--- src/rtl/seq_run_detector_pkg.sv ---
// rtl/seq_run_detector_pkg.sv - shared constants and helpers for the run-length detector
package seq_run_detector_pkg;

    localparam int DEF_W = 2;
    localparam int DEF_N = 3;
    localparam int K_W   = $clog2(DEF_N + 1);

    // Elements 1,2,3 with element 0 in the low bits
    localparam logic [DEF_N*DEF_W-1:0] DEF_PAT = 6'b111001;

    // Active pattern length is always at least one element and never beyond N
    function automatic int clamp_len(input int len, input int n);
        if (len < 1) begin
            return 1;
        end
        if (len > n) begin
            return n;
        end
        return len;
    endfunction

endpackage

--- src/rtl/seq_run_detector_sat_counter.sv ---
// rtl/seq_run_detector_sat_counter.sv - saturating event counter with synchronous clear
module sat_counter #(
    parameter int CNT_W = 8
) (
    input  logic             clk,
    input  logic             rst_n,
    input  logic             inc,
    input  logic             clr,
    output logic [CNT_W-1:0] cnt
);

    // Clear beats increment; the count sticks at all-ones
    always_ff @(posedge clk or negedge rst_n) begin
        if (!rst_n) begin
            cnt <= '0;
        end else if (clr) begin
            cnt <= '0;
        end else if (inc && (cnt != '1)) begin
            cnt <= cnt + CNT_W'(1);
        end
    end

endmodule

--- src/rtl/seq_run_detector.sv ---
// rtl/seq_run_detector.sv - programmable run-length pattern detector with hit counter
module seq_run_detector
    import seq_run_detector_pkg::*;
#(
    parameter int                 W       = DEF_W,
    parameter int                 N       = DEF_N,
    parameter int                 CNT_W   = 8,
    parameter logic [N*W-1:0]     RST_PAT = DEF_PAT,
    localparam int                IDX_W   = (N > 1) ? $clog2(N) : 1,
    localparam int                LEN_W   = $clog2(N + 1)
) (
    input  logic             clk,
    input  logic             rst_n,
    input  logic             in_valid,
    input  logic [W-1:0]     in_sym,
    input  logic             cfg_we,
    input  logic [IDX_W-1:0] cfg_idx,
    input  logic [W-1:0]     cfg_sym,
    input  logic [LEN_W-1:0] cfg_len,
    input  logic             clr_cnt,
    output logic             match,
    output logic             hit,
    output logic [CNT_W-1:0] hit_cnt
);

    logic [LEN_W-1:0] k;
    logic [LEN_W-1:0] k_next;
    logic [LEN_W-1:0] len;
    logic [W-1:0]     pat [N];
    logic [W-1:0]     sym_cur;
    logic [W-1:0]     sym_prev;
    logic             hit_set;

    // Select the element awaited next (pat[k]) and the one last matched (pat[k-1])
    always_comb begin
        sym_cur  = '0;
        sym_prev = '0;
        for (int i = 0; i < N; i++) begin
            if (k == LEN_W'(i)) begin
                sym_cur = pat[i];
            end
            if (k == LEN_W'(i + 1)) begin
                sym_prev = pat[i];
            end
        end
    end

    // Advance, repeat, restart, else drop to zero, in that priority
    always_comb begin
        k_next = k;
        if ((k < len) && (in_sym == sym_cur)) begin
            k_next = k + LEN_W'(1);
        end else if ((k != '0) && (in_sym == sym_prev)) begin
            k_next = k;
        end else if (in_sym == pat[0]) begin
            k_next = LEN_W'(1);
        end else begin
            k_next = '0;
        end
    end

    // A hit is only the transition into the full-match state
    assign hit_set = in_valid && !cfg_we && (k != len) && (k_next == len);
    assign match   = (k == len);

    // Progress state, active length and pattern storage; config discards any symbol
    always_ff @(posedge clk or negedge rst_n) begin
        if (!rst_n) begin
            k   <= '0;
            len <= LEN_W'(N);
            for (int i = 0; i < N; i++) begin
                pat[i] <= RST_PAT[i*W +: W];
            end
        end else if (cfg_we) begin
            k   <= '0;
            len <= LEN_W'(clamp_len(int'(cfg_len), N));
            for (int i = 0; i < N; i++) begin
                if (cfg_idx == IDX_W'(i)) begin
                    pat[i] <= cfg_sym;
                end
            end
        end else if (in_valid) begin
            k <= k_next;
        end
    end

    // One-cycle hit pulse
    always_ff @(posedge clk or negedge rst_n) begin
        if (!rst_n) begin
            hit <= 1'b0;
        end else begin
            hit <= hit_set;
        end
    end

    sat_counter #(
        .CNT_W(CNT_W)
    ) u_hit_cnt (
        .clk  (clk),
        .rst_n(rst_n),
        .inc  (hit_set),
        .clr  (clr_cnt),
        .cnt  (hit_cnt)
    );

endmodule
--- config.mk ---
export PLATFORM = asap7
export DESIGN_NAME = seq_run_detector
export DESIGN_NICKNAME = d
export VERILOG_FILES = /design/src/rtl/seq_run_detector_pkg.sv /design/src/rtl/seq_run_detector_sat_counter.sv /design/src/rtl/seq_run_detector.sv
export SDC_FILE = /design/constraint.sdc
export NUM_CORES = 1
export LEC_CHECK = 0
export ABC_AREA = 1
export BUFFER_PORTS_ARGS = -buffer_cell BUFx2_ASAP7_75t_R
export CAP_MARGIN = 10
export CORE_AREA = 1.5 1.5 10.3 12.2
export CORNER = TC
export DETAILED_ROUTE_END_ITERATION = 12
export DIE_AREA = 0 0 11.8 13.7
export GPL_ROUTABILITY_DRIVEN = 1
export GPL_TIMING_DRIVEN = 0
export PLACE_DENSITY = 0.47
export SYNTH_ARGS = -nofsm -noshare
export SYNTH_HDL_FRONTEND = slang
export SYNTH_SLANG_ARGS = --single-unit
--- constraint.sdc ---
# times in ps, capacitances in fF
create_clock -name clk -period 400 [get_ports clk]
set_clock_uncertainty 5 [all_clocks]
set_input_delay 20 -clock clk [delete_from_list [all_inputs] [get_ports clk]]
set_output_delay 20 -clock clk [all_outputs]
set_load 1 [all_outputs]
# Word level (Yosys, flattened, before mapping)
# Cells that the tools add are included.
# classes
n_mux	17
reduce_logical	15
eq_ne	12
order_cmp	2
n_addsub	2
# op_table
cell	n
2-bit 2-to-1 mux	11
8-bit 2-to-1 mux	2
2-bit equality test	5
8-bit by 1-bit adder with 8-bit output, second input constant	1
8-bit != test, second input constant	1
2-bit equality test, second input constant	3
1-bit logical AND	6
2-bit AND reduction	3
2-bit nonzero test	3
2-bit by 1-bit equality test with 1-bit output, second input constant	2
2-bit zero test	2
1-bit 2-to-1 mux	4
2-bit by 1-bit adder with 2-bit output, second input constant	1
2-bit by 1-bit < comparator with 1-bit output, second input constant	1
2-bit < comparator	1
2-bit != test	1
1-bit zero test	1
# totals
register_bits	19
output_inout_bits	10
inputBits	13
word_cells	55

# Longest topological paths before layout
# Gate-level depths: netlist (run 1).
# depth
ltp_word	13
depth_mapped	15
ltp_nobuf	14

# Modules after synthesis
# Synthesis (run 1) repeated with hierarchy kept, for this count alone.
# hier_totals
hier_cells	189
area_unflattened_um2	24.684
# modules_own_cells
mod	n_inst	area_each_um2	cells_each
seq_run_detector	1	16.184	126
sat_counter	1	8.500	63

# Worst setup path before layout (run 1)
# OpenSTA, ideal clock, no wires.
# synth_path
kind	register to register
startpoint	reg k[0]
endpoint	reg u_hit_cnt.cnt[3]
synth_period_minus_slack_ps	369.3
stages_incl_launch_ff	14
path_slack_ps	30.7
t_required_ps	369.3
setup_time_ps	25.7
arrival_time_ps	338.6
cell_sequence	DFFASRHQNx1 -> INVx3 -> AND3x1 -> INVx1 -> NAND3x1 -> AOI21x1 -> NAND2x2 -> INVx2 -> NAND2x1 -> OAI21x1 -> XOR2x2 -> NAND3x2 -> NAND2x1 -> AOI21x1
# synth_between
elab_chain_len	12
word_cells_on_any_way	25
classes_between	add/sub: 1; order compare: 1; eq/ne: 7; mux: 8; reduce/logical: 8
# synth_lines
item	line	rtl
start: declaration	seq_run_detector.sv:26	logic [LEN_W-1:0] k;
start signal: assignment	seq_run_detector.sv:83	k <= k_next;
2-bit by 1-bit equality test with 1-bit output	seq_run_detector.sv:39, seq_run_detector.sv:42	
2-bit 2-to-1 mux (3 in series)	seq_run_detector.sv:42	if (k == LEN_W'(i + 1)) begin
2-bit equality test	seq_run_detector.sv:53	end else if ((k != '0) && (in_sym == sym_prev)) begin
1-bit logical AND	seq_run_detector.sv:53	
2-bit 2-to-1 mux	seq_run_detector.sv:53	
2-bit 2-to-1 mux	seq_run_detector.sv:51	if ((k < len) && (in_sym == sym_cur)) begin
2-bit equality test	seq_run_detector.sv:63	assign hit_set = in_valid && !cfg_we && (k != len) && (k_next == len);
1-bit logical AND *	seq_run_detector.sv:63	
1-bit logical AND *	seq_run_detector_sat_counter.sv:18	end else if (inc && (cnt != '1)) begin
2-bit nonzero test (no source line) *	--	
end signal: assignment	seq_run_detector_sat_counter.sv:19	cnt <= cnt + CNT_W'(1);
end: declaration	seq_run_detector_sat_counter.sv:9	output logic [CNT_W-1:0] cnt
# Every way passes the cells marked *; elsewhere a longest branch is shown, timed or not.
# A chain may end at the register's enable or synchronous reset.

# Final worst setup path (run 1)
# layout_path
startpoint	reg k[0]
endpoint	reg u_hit_cnt.cnt[4]
# The elaborated chain is that of the path after synthesis.

==> results of run 1 <==
synth_stat cells:
cell type | count | area [um2]
AOI21x1 | 7 | 0.816
AO22x1 | 1 | 0.131
INVx4 | 1 | 0.0875
OR3x1 | 2 | 0.175
AND2x2 | 5 | 0.437
DFFASRHQNx1 | 19 | 7.20
NAND2x1 | 24 | 2.10
AND3x1 | 7 | 0.612
NOR3x1 | 5 | 0.802
AOI22x1 | 2 | 0.292
BUFx6f | 2 | 0.292
INVx1 | 33 | 1.44
NAND3x2 | 1 | 0.292
OA211x2 | 1 | 0.117
BUFx2 | 1 | 0.0729
OA21x2 | 5 | 0.510
INVx3 | 1 | 0.0729
NOR2x2 | 2 | 0.292
AO32x1 | 1 | 0.117
AO21x1 | 7 | 0.612
NAND3x1 | 12 | 1.92
INVx2 | 4 | 0.233
NAND2x2 | 2 | 0.292
XOR2x2 | 9 | 1.44
NOR2x1 | 26 | 2.27
BUFx12f | 1 | 0.262
OAI21x1 | 14 | 1.63
AND2x4 | 1 | 0.146
NOR3x2 | 1 | 0.292
TIEHIx1 | 1 | 0.0437
BUFx3 | 1 | 0.0875
critical path: stages (launching register included):
cell and delay, ps:
DFFASRHQNx1 81, NAND2x1 32, INVx2 18, NAND2x1 15, NAND2x1 12, OAI21x1 17, NAND2x2 14, NAND2x2 21
INVx2 15, NAND2x1 15, OAI21x1 21, XOR2x2 37, NAND3x2 30, NAND2x1 17, AOI21x1 13
repair_timing:
item,4_1_cts,5_1_grt
hold buffers,10,2
setup buffers,0,3
endpoints found under the hold margin,28,2
endpoints found under the setup margin,0,8
metrics by stage:
step / power, mW / instances / setup WS, ps / cell area, um2 / utilization [%]
after global placement: 0.149 / 317 / 2.70 / 29.8 / 32.3
after detailed placement: 0.149 / 317 / 2.02 / 29.8 / 32.3
after global routing: 0.187 / 336 / 0.0124 / 31.2 / 33.9
after floorplan: 0.135 / 217 / 30.7 / 25.9 / -
final: 0.178 / 336 / 17.2 / 31.2 / 33.9
after CTS: 0.179 / 331 / 3.29 / 30.8 / 33.4
per-layer routing:
| layer | global-route usage, % | vias to the layer above | routed length, um |
|---|---|---|---|
| M7 | 0 | - | 0 |
| M3 | 7.09 | 32 | 228 |
| M5 | 1.60 | 0 | 18 |
| M2 | 8.38 | 958 | 202 |
| M4 | 0.725 | 16 | 13 |
| M1 | - | 720 | - |
| M6 | 0 | 0 | 0 |
area by class of cell:
| type | instances | share of cell area, % |
|---|---|---|
| Clock buffer | 4 | 0.935 |
| Tie cell | 19 | 2.66 |
| Buffer | 5 | 2.29 |
| Multi-Input combinational cell | 135 | 49.1 |
| Inverter | 39 | 5.89 |
| Timing Repair Buffer | 37 | 8.79 |
| Sequential cell | 19 | 23.1 |
| Tap cell | 78 | 7.29 |
how the worst max path moves through the flow:
stage               start                to  cells past startpoint
floorplan            k[0]  u_hit_cnt.cnt[3]                     13
finish               k[0]  u_hit_cnt.cnt[4]                     14
detailed placement   k[0]  u_hit_cnt.cnt[3]                     14
global placement     k[0]  u_hit_cnt.cnt[3]                     14
global route         k[0]  u_hit_cnt.cnt[4]                     14
CTS                  k[0]  u_hit_cnt.cnt[3]                     14
registers in the layout, indices dropped and copies added, names as in the netlist:
signal / count
pat: 6
len: 2
hit: 1
k: 2
u_hit_cnt.cnt: 8
logic make-up (layout without fill, tap and decap cells):
family	count (synthesis)	after routing
AOI/OAI and AO/OA	38	38
xor gates and xnor gates	9	9
buffers and inverters	44	85
DFF	19	19
other	1	19
and+or+nand+nor	88	88
power by group through the flow:
stage	Combinational, mW	Sequential (mW)	Clock, mW
after floorplan	0.0812	0.0540	0
after global placement	0.0940	0.0549	0
after detailed placement	0.0942	0.0550	0
after CTS	0.0961	0.0536	0.0292
after global routing	0.103	0.0539	0.0302
final	0.0973	0.0534	0.0277
==> flow_metrics.tcl, run 1 <==
set metrics [dict create \
    area_growth_pct 24.3 \
    insertedDiodeCount 0 \
    core_area_um2 92.1 \
    worst_ep_required_time_ps 425 \
    wl_per_cell_um 1.38 \
    nets 272 \
    grt_setup_unrepaired "no" \
    overflow 0 \
    yosysWarnings 1 \
    power_density_nw_per_um2 5720 \
    post_synth.cell_area_avg_um2 0.126 \
    synth_comb_area_leader "simple AND/OR/NAND/NOR gates" \
    syn_area_um2 25.1 \
    drc 0 \
    rows 39 \
    io_pins 23 \
    portBuffers 22 \
    grt_pass1_wl_um 772 \
    final.setup.tns_ps 0 \
    drt_wl_total_um 462 \
    whs_ps 3.95 \
    synth-xor-area-share_pct 5.75 \
    clkTransAtPathRegs_ps 31 \
    synthCells 199 \
    fp.dieArea_um2 162 \
    r2r-start "k[0]" \
    p_sw_uw 82.0 \
    place_congestion 0.522 \
    power_leakage_nw 22.3 \
    r2r_setup_slack_ps 17 \
    finalSetupViolCount 0 \
    h-tree-depth 1 \
    worst_pin_slew_ps 78.4 \
    hold_end "pat[0]" \
    synthAdderAreaFrac_pct 0 \
    clkSinkCount 19 \
    clk_path_buf_depth 2 \
    firstDrtPassIters 2 \
    combinationalPowerShare_pct 54.5 \
    ys_seq_area_share_pct 28.7 \
    worst-setup-path-type "flip-flop to flip-flop" \
    cts_made_buffers 3 \
    p_int_uw 96.5 \
    start_util_pct 27.3 \
    worstHoldPathType "primary input to flip-flop" \
    mostFrequentLayoutCells "BUFx2 (39), INVx1 (33), NOR2x1 (26), NAND2x1 (24)" \
    die_w_um 11.8 \
    die_h_um 13.7 \
    multi_input_area_um2 15.3 \
    drtIter0Drc 8 \
    synth_compound_area_share_pct 16.8 \
    cts_tree "done" \
    relSlewSlack_pct 75.5 \
    grt_pass1_vias 1623 \
    status "complete, no violations" \
    root_buffer "BUFx2" \
    final_common_cell "BUFx2" \
    cts_resized 0 \
    grt_max_degree 14 \
    endpoint_kind "flip-flop" \
    clk_latency_ps 47 \
    yosys.area_share.simple_pct 38.4 \
    fmax_mhz 2610 \
    nFillCells 523 \
    whs_path_depth 3 \
    drv_slew 0 \
    critPathMaxFanout 7 \
    swShare_pct 45.9 \
    start_kind "flip-flop" \
    clock_power_share_pct 15.5 \
    r2r-end "u_hit_cnt.cnt[4]" \
    period_needed_ps 383 \
    cp.arrival_ps 408 \
    drive_gt1_share_pct 30.6 \
    pwr-share-seq_pct 29.9 \
    post-route-period-util_pct 95.7 \
    ant_nets 0 \
    hold_viol_final 0 \
    maxCapViolCount 0 \
    hold_path_startpoint "cfg_sym[0]" \
    via_count 1726 \
    routed_via_density 5.14 \
    peakVddDrop_uv 1020 \
    reg2reg_depth 14 \
    ys_ff_latch 19 \
    grtUsageTotal_pct 3.65 \
    regArea_um2 7.20 \
    hpwlAfterDp_um 373 \
    synth_cell_types 31 \
]
Power figures use the tool's default switching activity.
==> run 2, diff against run 1 <==
CORE_AREA = 1.5 1.5 10.2 12.1   (was 1.5 1.5 10.3 12.2)
DIE_AREA = 0 0 11.7 13.6   (was 0 0 11.8 13.7)
SYNTH_HIERARCHICAL = 1   (was unset)
SYNTH_MINIMUM_KEEP_SIZE = 0   (was unset)
==> run 2 against run 1 <==
Compared with the run above: the run now ends with negative setup slack unresolved; combinational power grew 1%; first-iteration DRC count rose by 100%; largest power group unchanged; setup slack got worse by 18 ps.
==> flow_metrics.tcl, run 2 <==
set metrics [dict create \
    status "complete, but fails checks" \
    violations "negative setup slack" \
    routed_via_density 5.14 \
    clock_power_share_pct 15.3 \
    wl_m3_um 257 \
    io_pins 23 \
    p_sw_uw 78.8 \
    ys_seq_area_share_pct 29.2 \
    drt_wl_total_um 477 \
    cts_tree "done" \
    root_buffer "BUFx2" \
    grt_pass1_vias 1692 \
    ys_top_cells_by_count "INVx1 (29), NOR2x1 (23), DFFASRHQNx1 (19)" \
    routed-wl-m4_um 24 \
    fin_area_um2 32.2 \
    worst_pin_slew_ps 61.5 \
    final_common_cell "BUFx2" \
    worst_ep_required_time_ps 425 \
    grt_setup_unrepaired "yes" \
    drc 0 \
    power_density_nw_per_um2 5560 \
    clkTransAtPathRegs_ps 34 \
    nFillCells 455 \
    period_needed_ps 401 \
    synth.top_cell.area_share_pct 29.2 \
    cp.arrival_ps 426 \
    synthTopCellsByArea "DFFASRHQNx1 (29%), OAI21x1 (8.5%), NOR2x1 (8.2%)" \
    post-synth-top-count-cell "INVx1" \
    synth_compound_area_share_pct 20.3 \
    overflow 0 \
    ys_async_sr_fraction_pct 100 \
    rows 38 \
    hold_viol_final 0 \
    core_area_um2 88.6 \
    via_count 1739 \
    place_area_um2 29.2 \
    ant_nets 0 \
    synthAdderAreaFrac_pct 0 \
    crit_buf_inv 4 \
    regArea_um2 7.20 \
    power_leakage_nw 24.4 \
    cpMostUsedCell "NAND2x2" \
    finalSetupViolCount 1 \
    fin_ws_ps -1.02 \
    clk_path_buf_depth 2 \
    endpoint_kind "flip-flop" \
    start_util_pct 27.8 \
    swShare_pct 44.0 \
    clkSinkCount 19 \
    drtIter0Drc 16 \
    fmax_mhz 2490 \
    grt_max_degree 14 \
    wl_per_cell_um 1.41 \
    pwr-share-seq_pct 29.6 \
    yosys.area.top_type "DFFASRHQNx1" \
    critPathMaxFanout 6 \
    synth_comb_area_leader "simple AND/OR/NAND/NOR gates" \
    top_layer "M5" \
    fp.dieArea_um2 159 \
    clk_latency_ps 46 \
    start_kind "flip-flop" \
    hpwlAfterDp_um 377 \
    synthCells 189 \
    yosysWarnings 33 \
    drive_gt1_share_pct 38.2 \
    drv_slew 0 \
    slowest_stage "DFFASRHQNx1" \
    mostFrequentLayoutCells "BUFx2 (40), INVx1 (27), NOR2x1 (23)" \
    worstHoldPathType "primary input to flip-flop" \
    largest_reg_flops 8 \
    firstDrtPassIters 2 \
    insertedDiodeCount 0 \
    die_h_um 13.6 \
    critPathTopFamily "simple AND/OR/NAND/NOR gates" \
    crit_chain "INVx5, NAND2x2, NOR2x1, BUFx3, OAI21x1, NAND2x2, NAND2x2, INVx3, NAND2x2, OAI21x1, XOR2x1, NOR2x2, INVx3, AOI21x1, AOI21x1, NOR2x1" \
    die_w_um 11.7 \
    portBuffers 20 \
    worst-setup-path-type "flip-flop to flip-flop" \
    yosys.area_share.simple_pct 36.5 \
    synth_cell_types 33 \
    nets 276 \
    ys_ff_latch 19 \
    grtUsageTotal_pct 3.79 \
    synth_ff_type "DFFASRHQNx1" \
    syn_area_um2 24.7 \
    multi_input_area_um2 15.1 \
    post-route-period-util_pct 100 \
    place_congestion 0.520 \
    p_int_uw 100 \
    combinationalPowerShare_pct 55.1 \
    relSlewSlack_pct 80.8 \
    largest-register "u_hit_cnt/cnt" \
    grt_pass1_wl_um 785 \
    max_stage_delay_ps 83 \
    total_power_uw 179 \
    peakVddDrop_uv 1040 \
    post_synth.cell_area_avg_um2 0.131 \
    cts_made_buffers 3 \
    h-tree-depth 1 \
    wl_m2_um 177 \
    maxCapViolCount 0 \
    area_growth_pct 30.5 \
    synth-xor-area-share_pct 4.02 \
    reg_top3 "u_hit_cnt/cnt: 8 flops, pat: 6 flops" \
]
run 2: changes by cell type after synthesis, moves of 3 or more:
| cell | previous run | this run |
|---|---|---|
| INVx1 | 33 | 29 |
| NOR2x1 | 26 | 23 |
| NOR2x2 | 2 | 6 |
| XOR2x2 | 9 | 4 |
| AND2x2 | 5 | 2 |
| NAND2x2 | 2 | 8 |
| AND3x1 | 7 | 4 |
| OAI21x1 | 14 | 18 |
| NAND2x1 | 24 | 18 |
run 2: final timing paths:
kind | start | cells after the start | slack (ps) | end
hold reg to reg | u_hit_cnt/cnt[7] | 1 | 59 | u_hit_cnt/cnt[7]
hold / removal | cfg_we | 3 | 5 | k[1]
max in group asynchronous | rst_n | 5 | 311 | u_hit_cnt/cnt[6]
min in group asynchronous | rst_n | 4 | 13 | len[0]
setup reg to reg | k[0] | 16 | -1 | u_hit_cnt/cnt[2]
setup / recovery | k[0] | 16 | -1 | u_hit_cnt/cnt[2]
run 2: routing by layer:
| metal | vias to the layer above | GRT usage [%] |
|---|---|---|
| M1 | 718 | - |
| M2 | 958 | 7.60 |
| M3 | 48 | 8.50 |
| M4 | 15 | 1.09 |
| M5 | 0 | 1.04 |
| M6 | 0 | 0 |
| M7 | - | 0 |
run 2: power groups by stage:
stage	sequential [mW]	clock [mW]	combinational (mW)
final	0.0529	0.0274	0.0987
after global routing	0.0534	0.0303	0.104
after CTS	0.0530	0.0284	0.0970
after detailed placement	0.0552	0	0.0831
after global placement	0.0552	0	0.0829
after floorplan	0.0544	0	0.0716
run 2: cell families after synthesis:
group                     Yosys count
AOI/OAI and AO/OA                  42
xor gates and xnor gates            6
other                               2
buffers and inverters              40
and+or+nand+nor                    80
DFF                                19
run 2: area by class of cell:
cell class,instances,share of cell area [%]
Buffer,6,2.13
Clock buffer,4,0.905
Inverter,34,5.34
Multi-Input combinational cell,128,47.0
Sequential cell,19,22.4
Tap cell,76,6.88
Tie cell,19,2.58
Timing Repair Buffer,52,12.8
run 2: what timing repair did:
action                                  4_1_cts  5_1_grt
setup buffers                                16        4
hold endpoints to repair                     32        1
pin swaps                                    12        8
resized for setup                             4        1
hold buffers                                 12        1
endpoints found under the setup margin        8        8
run 2: worst reg2reg max path, stage by stage, from the launching register on:
cell	delay, ps
DFFASRHQNx1	83
INVx5	18
NAND2x2	19
NOR2x1	18
BUFx3	23
OAI21x1	17
NAND2x2	16
NAND2x2	22
INVx3	13
NAND2x2	11
OAI21x1	17
XOR2x1	32
NOR2x2	23
INVx3	18
AOI21x1	25
AOI21x1	15
NOR2x1	12
run 2: stage by stage:
stage / instances / utilization, % / worst slack, ps / hold slack (ps) / setup TNS [ps]
6_report: 338 / 36.3 / -1.02 / 4.52 / -1.02
5_1_grt: 338 / 36.3 / -19.7 / 1.13 / -110
4_1_cts: 333 / 35.8 / -1.48 / 0.152 / -1.48
3_5_place_dp: 302 / 32.9 / -27.8 / 33.3 / -169
3_3_place_gp: 302 / 32.9 / -27.9 / 32.7 / -169
2_1_floorplan: 206 / - / 1.93 / -11.7 / 0
==> run 3, diff against run 2 <==
CELL_PAD_IN_SITES_DETAIL_PLACEMENT = 0   (was unset)
CELL_PAD_IN_SITES_GLOBAL_PLACEMENT = 2   (was unset)
PLACE_DENSITY = 0.63   (was 0.47)
==> run 3 against run 2 <==
Compared with the run above: cell count stayed put; register-to-register slack hardly changed; largest cell class unchanged; the flow still finishes with violations (negative setup slack); hold slack worse by 0.20 ps; critical path depth is 1 lower; flip-flop and latch count stayed put; largest power group unchanged.
==> flow_metrics.tcl, run 3 (synthesis gave the netlist of run 2 again) <==
set metrics [dict create \
    final_common_cell "BUFx2" \
    clkSinkCount 19 \
    cts_made_buffers 3 \
    final.setup.tns_ps -4.18 \
    core_area_um2 88.6 \
    portBuffers 20 \
    die_w_um 11.7 \
    pwr-share-seq_pct 28.3 \
    post-route-util_pct 36.5 \
    routed-wl-m4_um 18 \
    area_growth_pct 31.1 \
    worst_pin_slew_ps 63.8 \
    grt_pass1_wl_um 820 \
    wl_per_cell_um 1.44 \
    drc 0 \
    mostFrequentLayoutCells "BUFx2 (40), INVx1 (27), NOR2x1 (23), DFFASRHQNx1 (19), TIEHIx1 (19)" \
    firstDrtPassIters 3 \
    cts_tree "done" \
    max_stage_delay_ps 77 \
    hold_viol_final 0 \
    swShare_pct 42.4 \
    period_needed_ps 402 \
    combinationalPowerShare_pct 52.4 \
    grt_pass1_vias 1753 \
    power_leakage_nw 24.8 \
    largest-register "u_hit_cnt/cnt" \
    status "complete, but fails checks" \
    worstHoldPathType "primary input to flip-flop" \
    drt_wl_total_um 487 \
    insertedDiodeCount 0 \
    start_util_pct 27.8 \
    drv_slew 0 \
    finalSetupViolCount 3 \
    overflow 0 \
    fin_cells 338 \
    clock_power_share_pct 19.3 \
    cpMostUsedCell "NAND2x2" \
    ant_nets 0 \
    place_congestion 0.502 \
    critPathMaxFanout 5 \
    largest_reg_flops 8 \
    clk_path_buf_depth 2 \
    grt_setup_unrepaired "yes" \
    endpoint_kind "flip-flop" \
    place_ws_ps -29.6 \
    peakVddDrop_uv 1810 \
    post-route-period-util_pct 101 \
    worst-setup-path-type "flip-flop to flip-flop" \
    nets 276 \
    clkTransAtPathRegs_ps 37 \
    drtIter0Drc 23 \
    root_buffer "BUFx2" \
    drive_gt1_share_pct 37.8 \
    h-tree-depth 1 \
    routed_via_density 4.96 \
    rows 38 \
    relSlewSlack_pct 80.1 \
    wl_m3_um 259 \
    grt_max_degree 14 \
    maxCapViolCount 0 \
    p_sw_uw 79.6 \
    slowest_stage "DFFASRHQNx1" \
    via_count 1677 \
    cp.arrival_ps 433 \
    dp.cells 302 \
    die_h_um 13.6 \
    wl_m2_um 192 \
    p_int_uw 108 \
    worst_ep_required_time_ps 430 \
    start_kind "flip-flop" \
    violations "negative setup slack" \
    reg_top3 "u_hit_cnt/cnt: 8 flops, pat: 6 flops" \
    clk_latency_ps 48 \
    io_pins 23 \
    grtUsageTotal_pct 3.96 \
    total_power_uw 188 \
    fp.dieArea_um2 159 \
    top_layer "M5" \
    power_density_nw_per_um2 5800 \
    crit_chain "BUFx12, NAND2x2, NOR2x1, NOR2x1, NAND3x1, AOI21x1, NAND2x2, INVx3, NAND2x2, OAI21x1, XOR2x1, NOR2x2, OAI21x1, XOR2x1, NOR2x2" \
    hpwlAfterDp_um 384 \
    fin_ws_ps -2.45 \
    fmax_mhz 2480 \
]
-- run 3: changes by cell type in the layout (fill, tap and decap cells not counted) --
cell / before / now
BUFx3: 19 / 16
BUFx10: 0 / 1
BUFx4: 0 / 1
BUFx6f: 2 / 3
INVx6: 1 / 0
INVx8: 0 / 1
NAND2x1: 16 / 17
NAND2x2: 10 / 9
-- run 3: per-layer routing --
layer | up-vias | global-route usage [%]
M1 | 718 | -
M2 | 908 | 7.91
M3 | 38 | 8.86
M4 | 13 | 1.11
M5 | 0 | 1.17
M6 | 0 | 0
M7 | - | 0
-- run 3: power groups by stage --
stage	clock (mW)	combinational, mW	sequential [mW]
floorplan	0	0.0716	0.0544
global placement	0	0.0833	0.0552
detailed placement	0	0.0831	0.0553
CTS	0.0373	0.0987	0.0532
global route	0.0392	0.104	0.0536
finish	0.0362	0.0984	0.0531
-- run 3: area by class of cell --
type | instances | area [um2]
inverter | 34 | 1.75
tap | 76 | 2.22
multi-input combinational | 128 | 15.1
clock buffer | 4 | 0.423
fill | 476 | 56.3
tie | 19 | 0.831
sequential | 19 | 7.20
buffer | 6 | 0.685
timing repair buffer | 52 | 4.18
-- run 3: worst paths after layout --
path	slack, ps	from	depth (start not counted)	endpoint
min reg2reg	59	u_hit_cnt/cnt[7]	1	u_hit_cnt/cnt[7]
min	4	cfg_sym[0]	3	pat[4]
max in group asynchronous	310	rst_n	5	pat[5]
max	-2	k[1]	15	u_hit_cnt/cnt[0]
max reg2reg	-2	k[1]	15	u_hit_cnt/cnt[0]
min in group asynchronous	13	rst_n	4	len[0]
-- run 3: stage by stage --
step                cell area [um2]  hold WS, ps
finish                         32.4         4.32
detailed placement             29.2         33.2
global route                   32.4         1.87
global placement               29.2         33.5
CTS                            32.2       0.0895
floorplan                      25.5        -11.7
-- run 3: critical path, delay by kind of cell (launching register included) --
family / cells / cell delay [ps]
XOR/XNOR: 2 / 65
flip-flops: 1 / 77
AND/OR/NAND/NOR: 8 / 128
buffers and inverters: 2 / 49
AO/OA/AOI/OAI: 3 / 62
-- run 3: repair_timing --
item | CTS | global route
endpoints found under the setup margin | 8 | 8
cloned | 1 | 0
endpoints found under the hold margin | 33 | 2
setup buffers | 16 | 1
pin swaps | 16 | 6
hold buffers | 13 | 1
resized for setup | 7 | 1
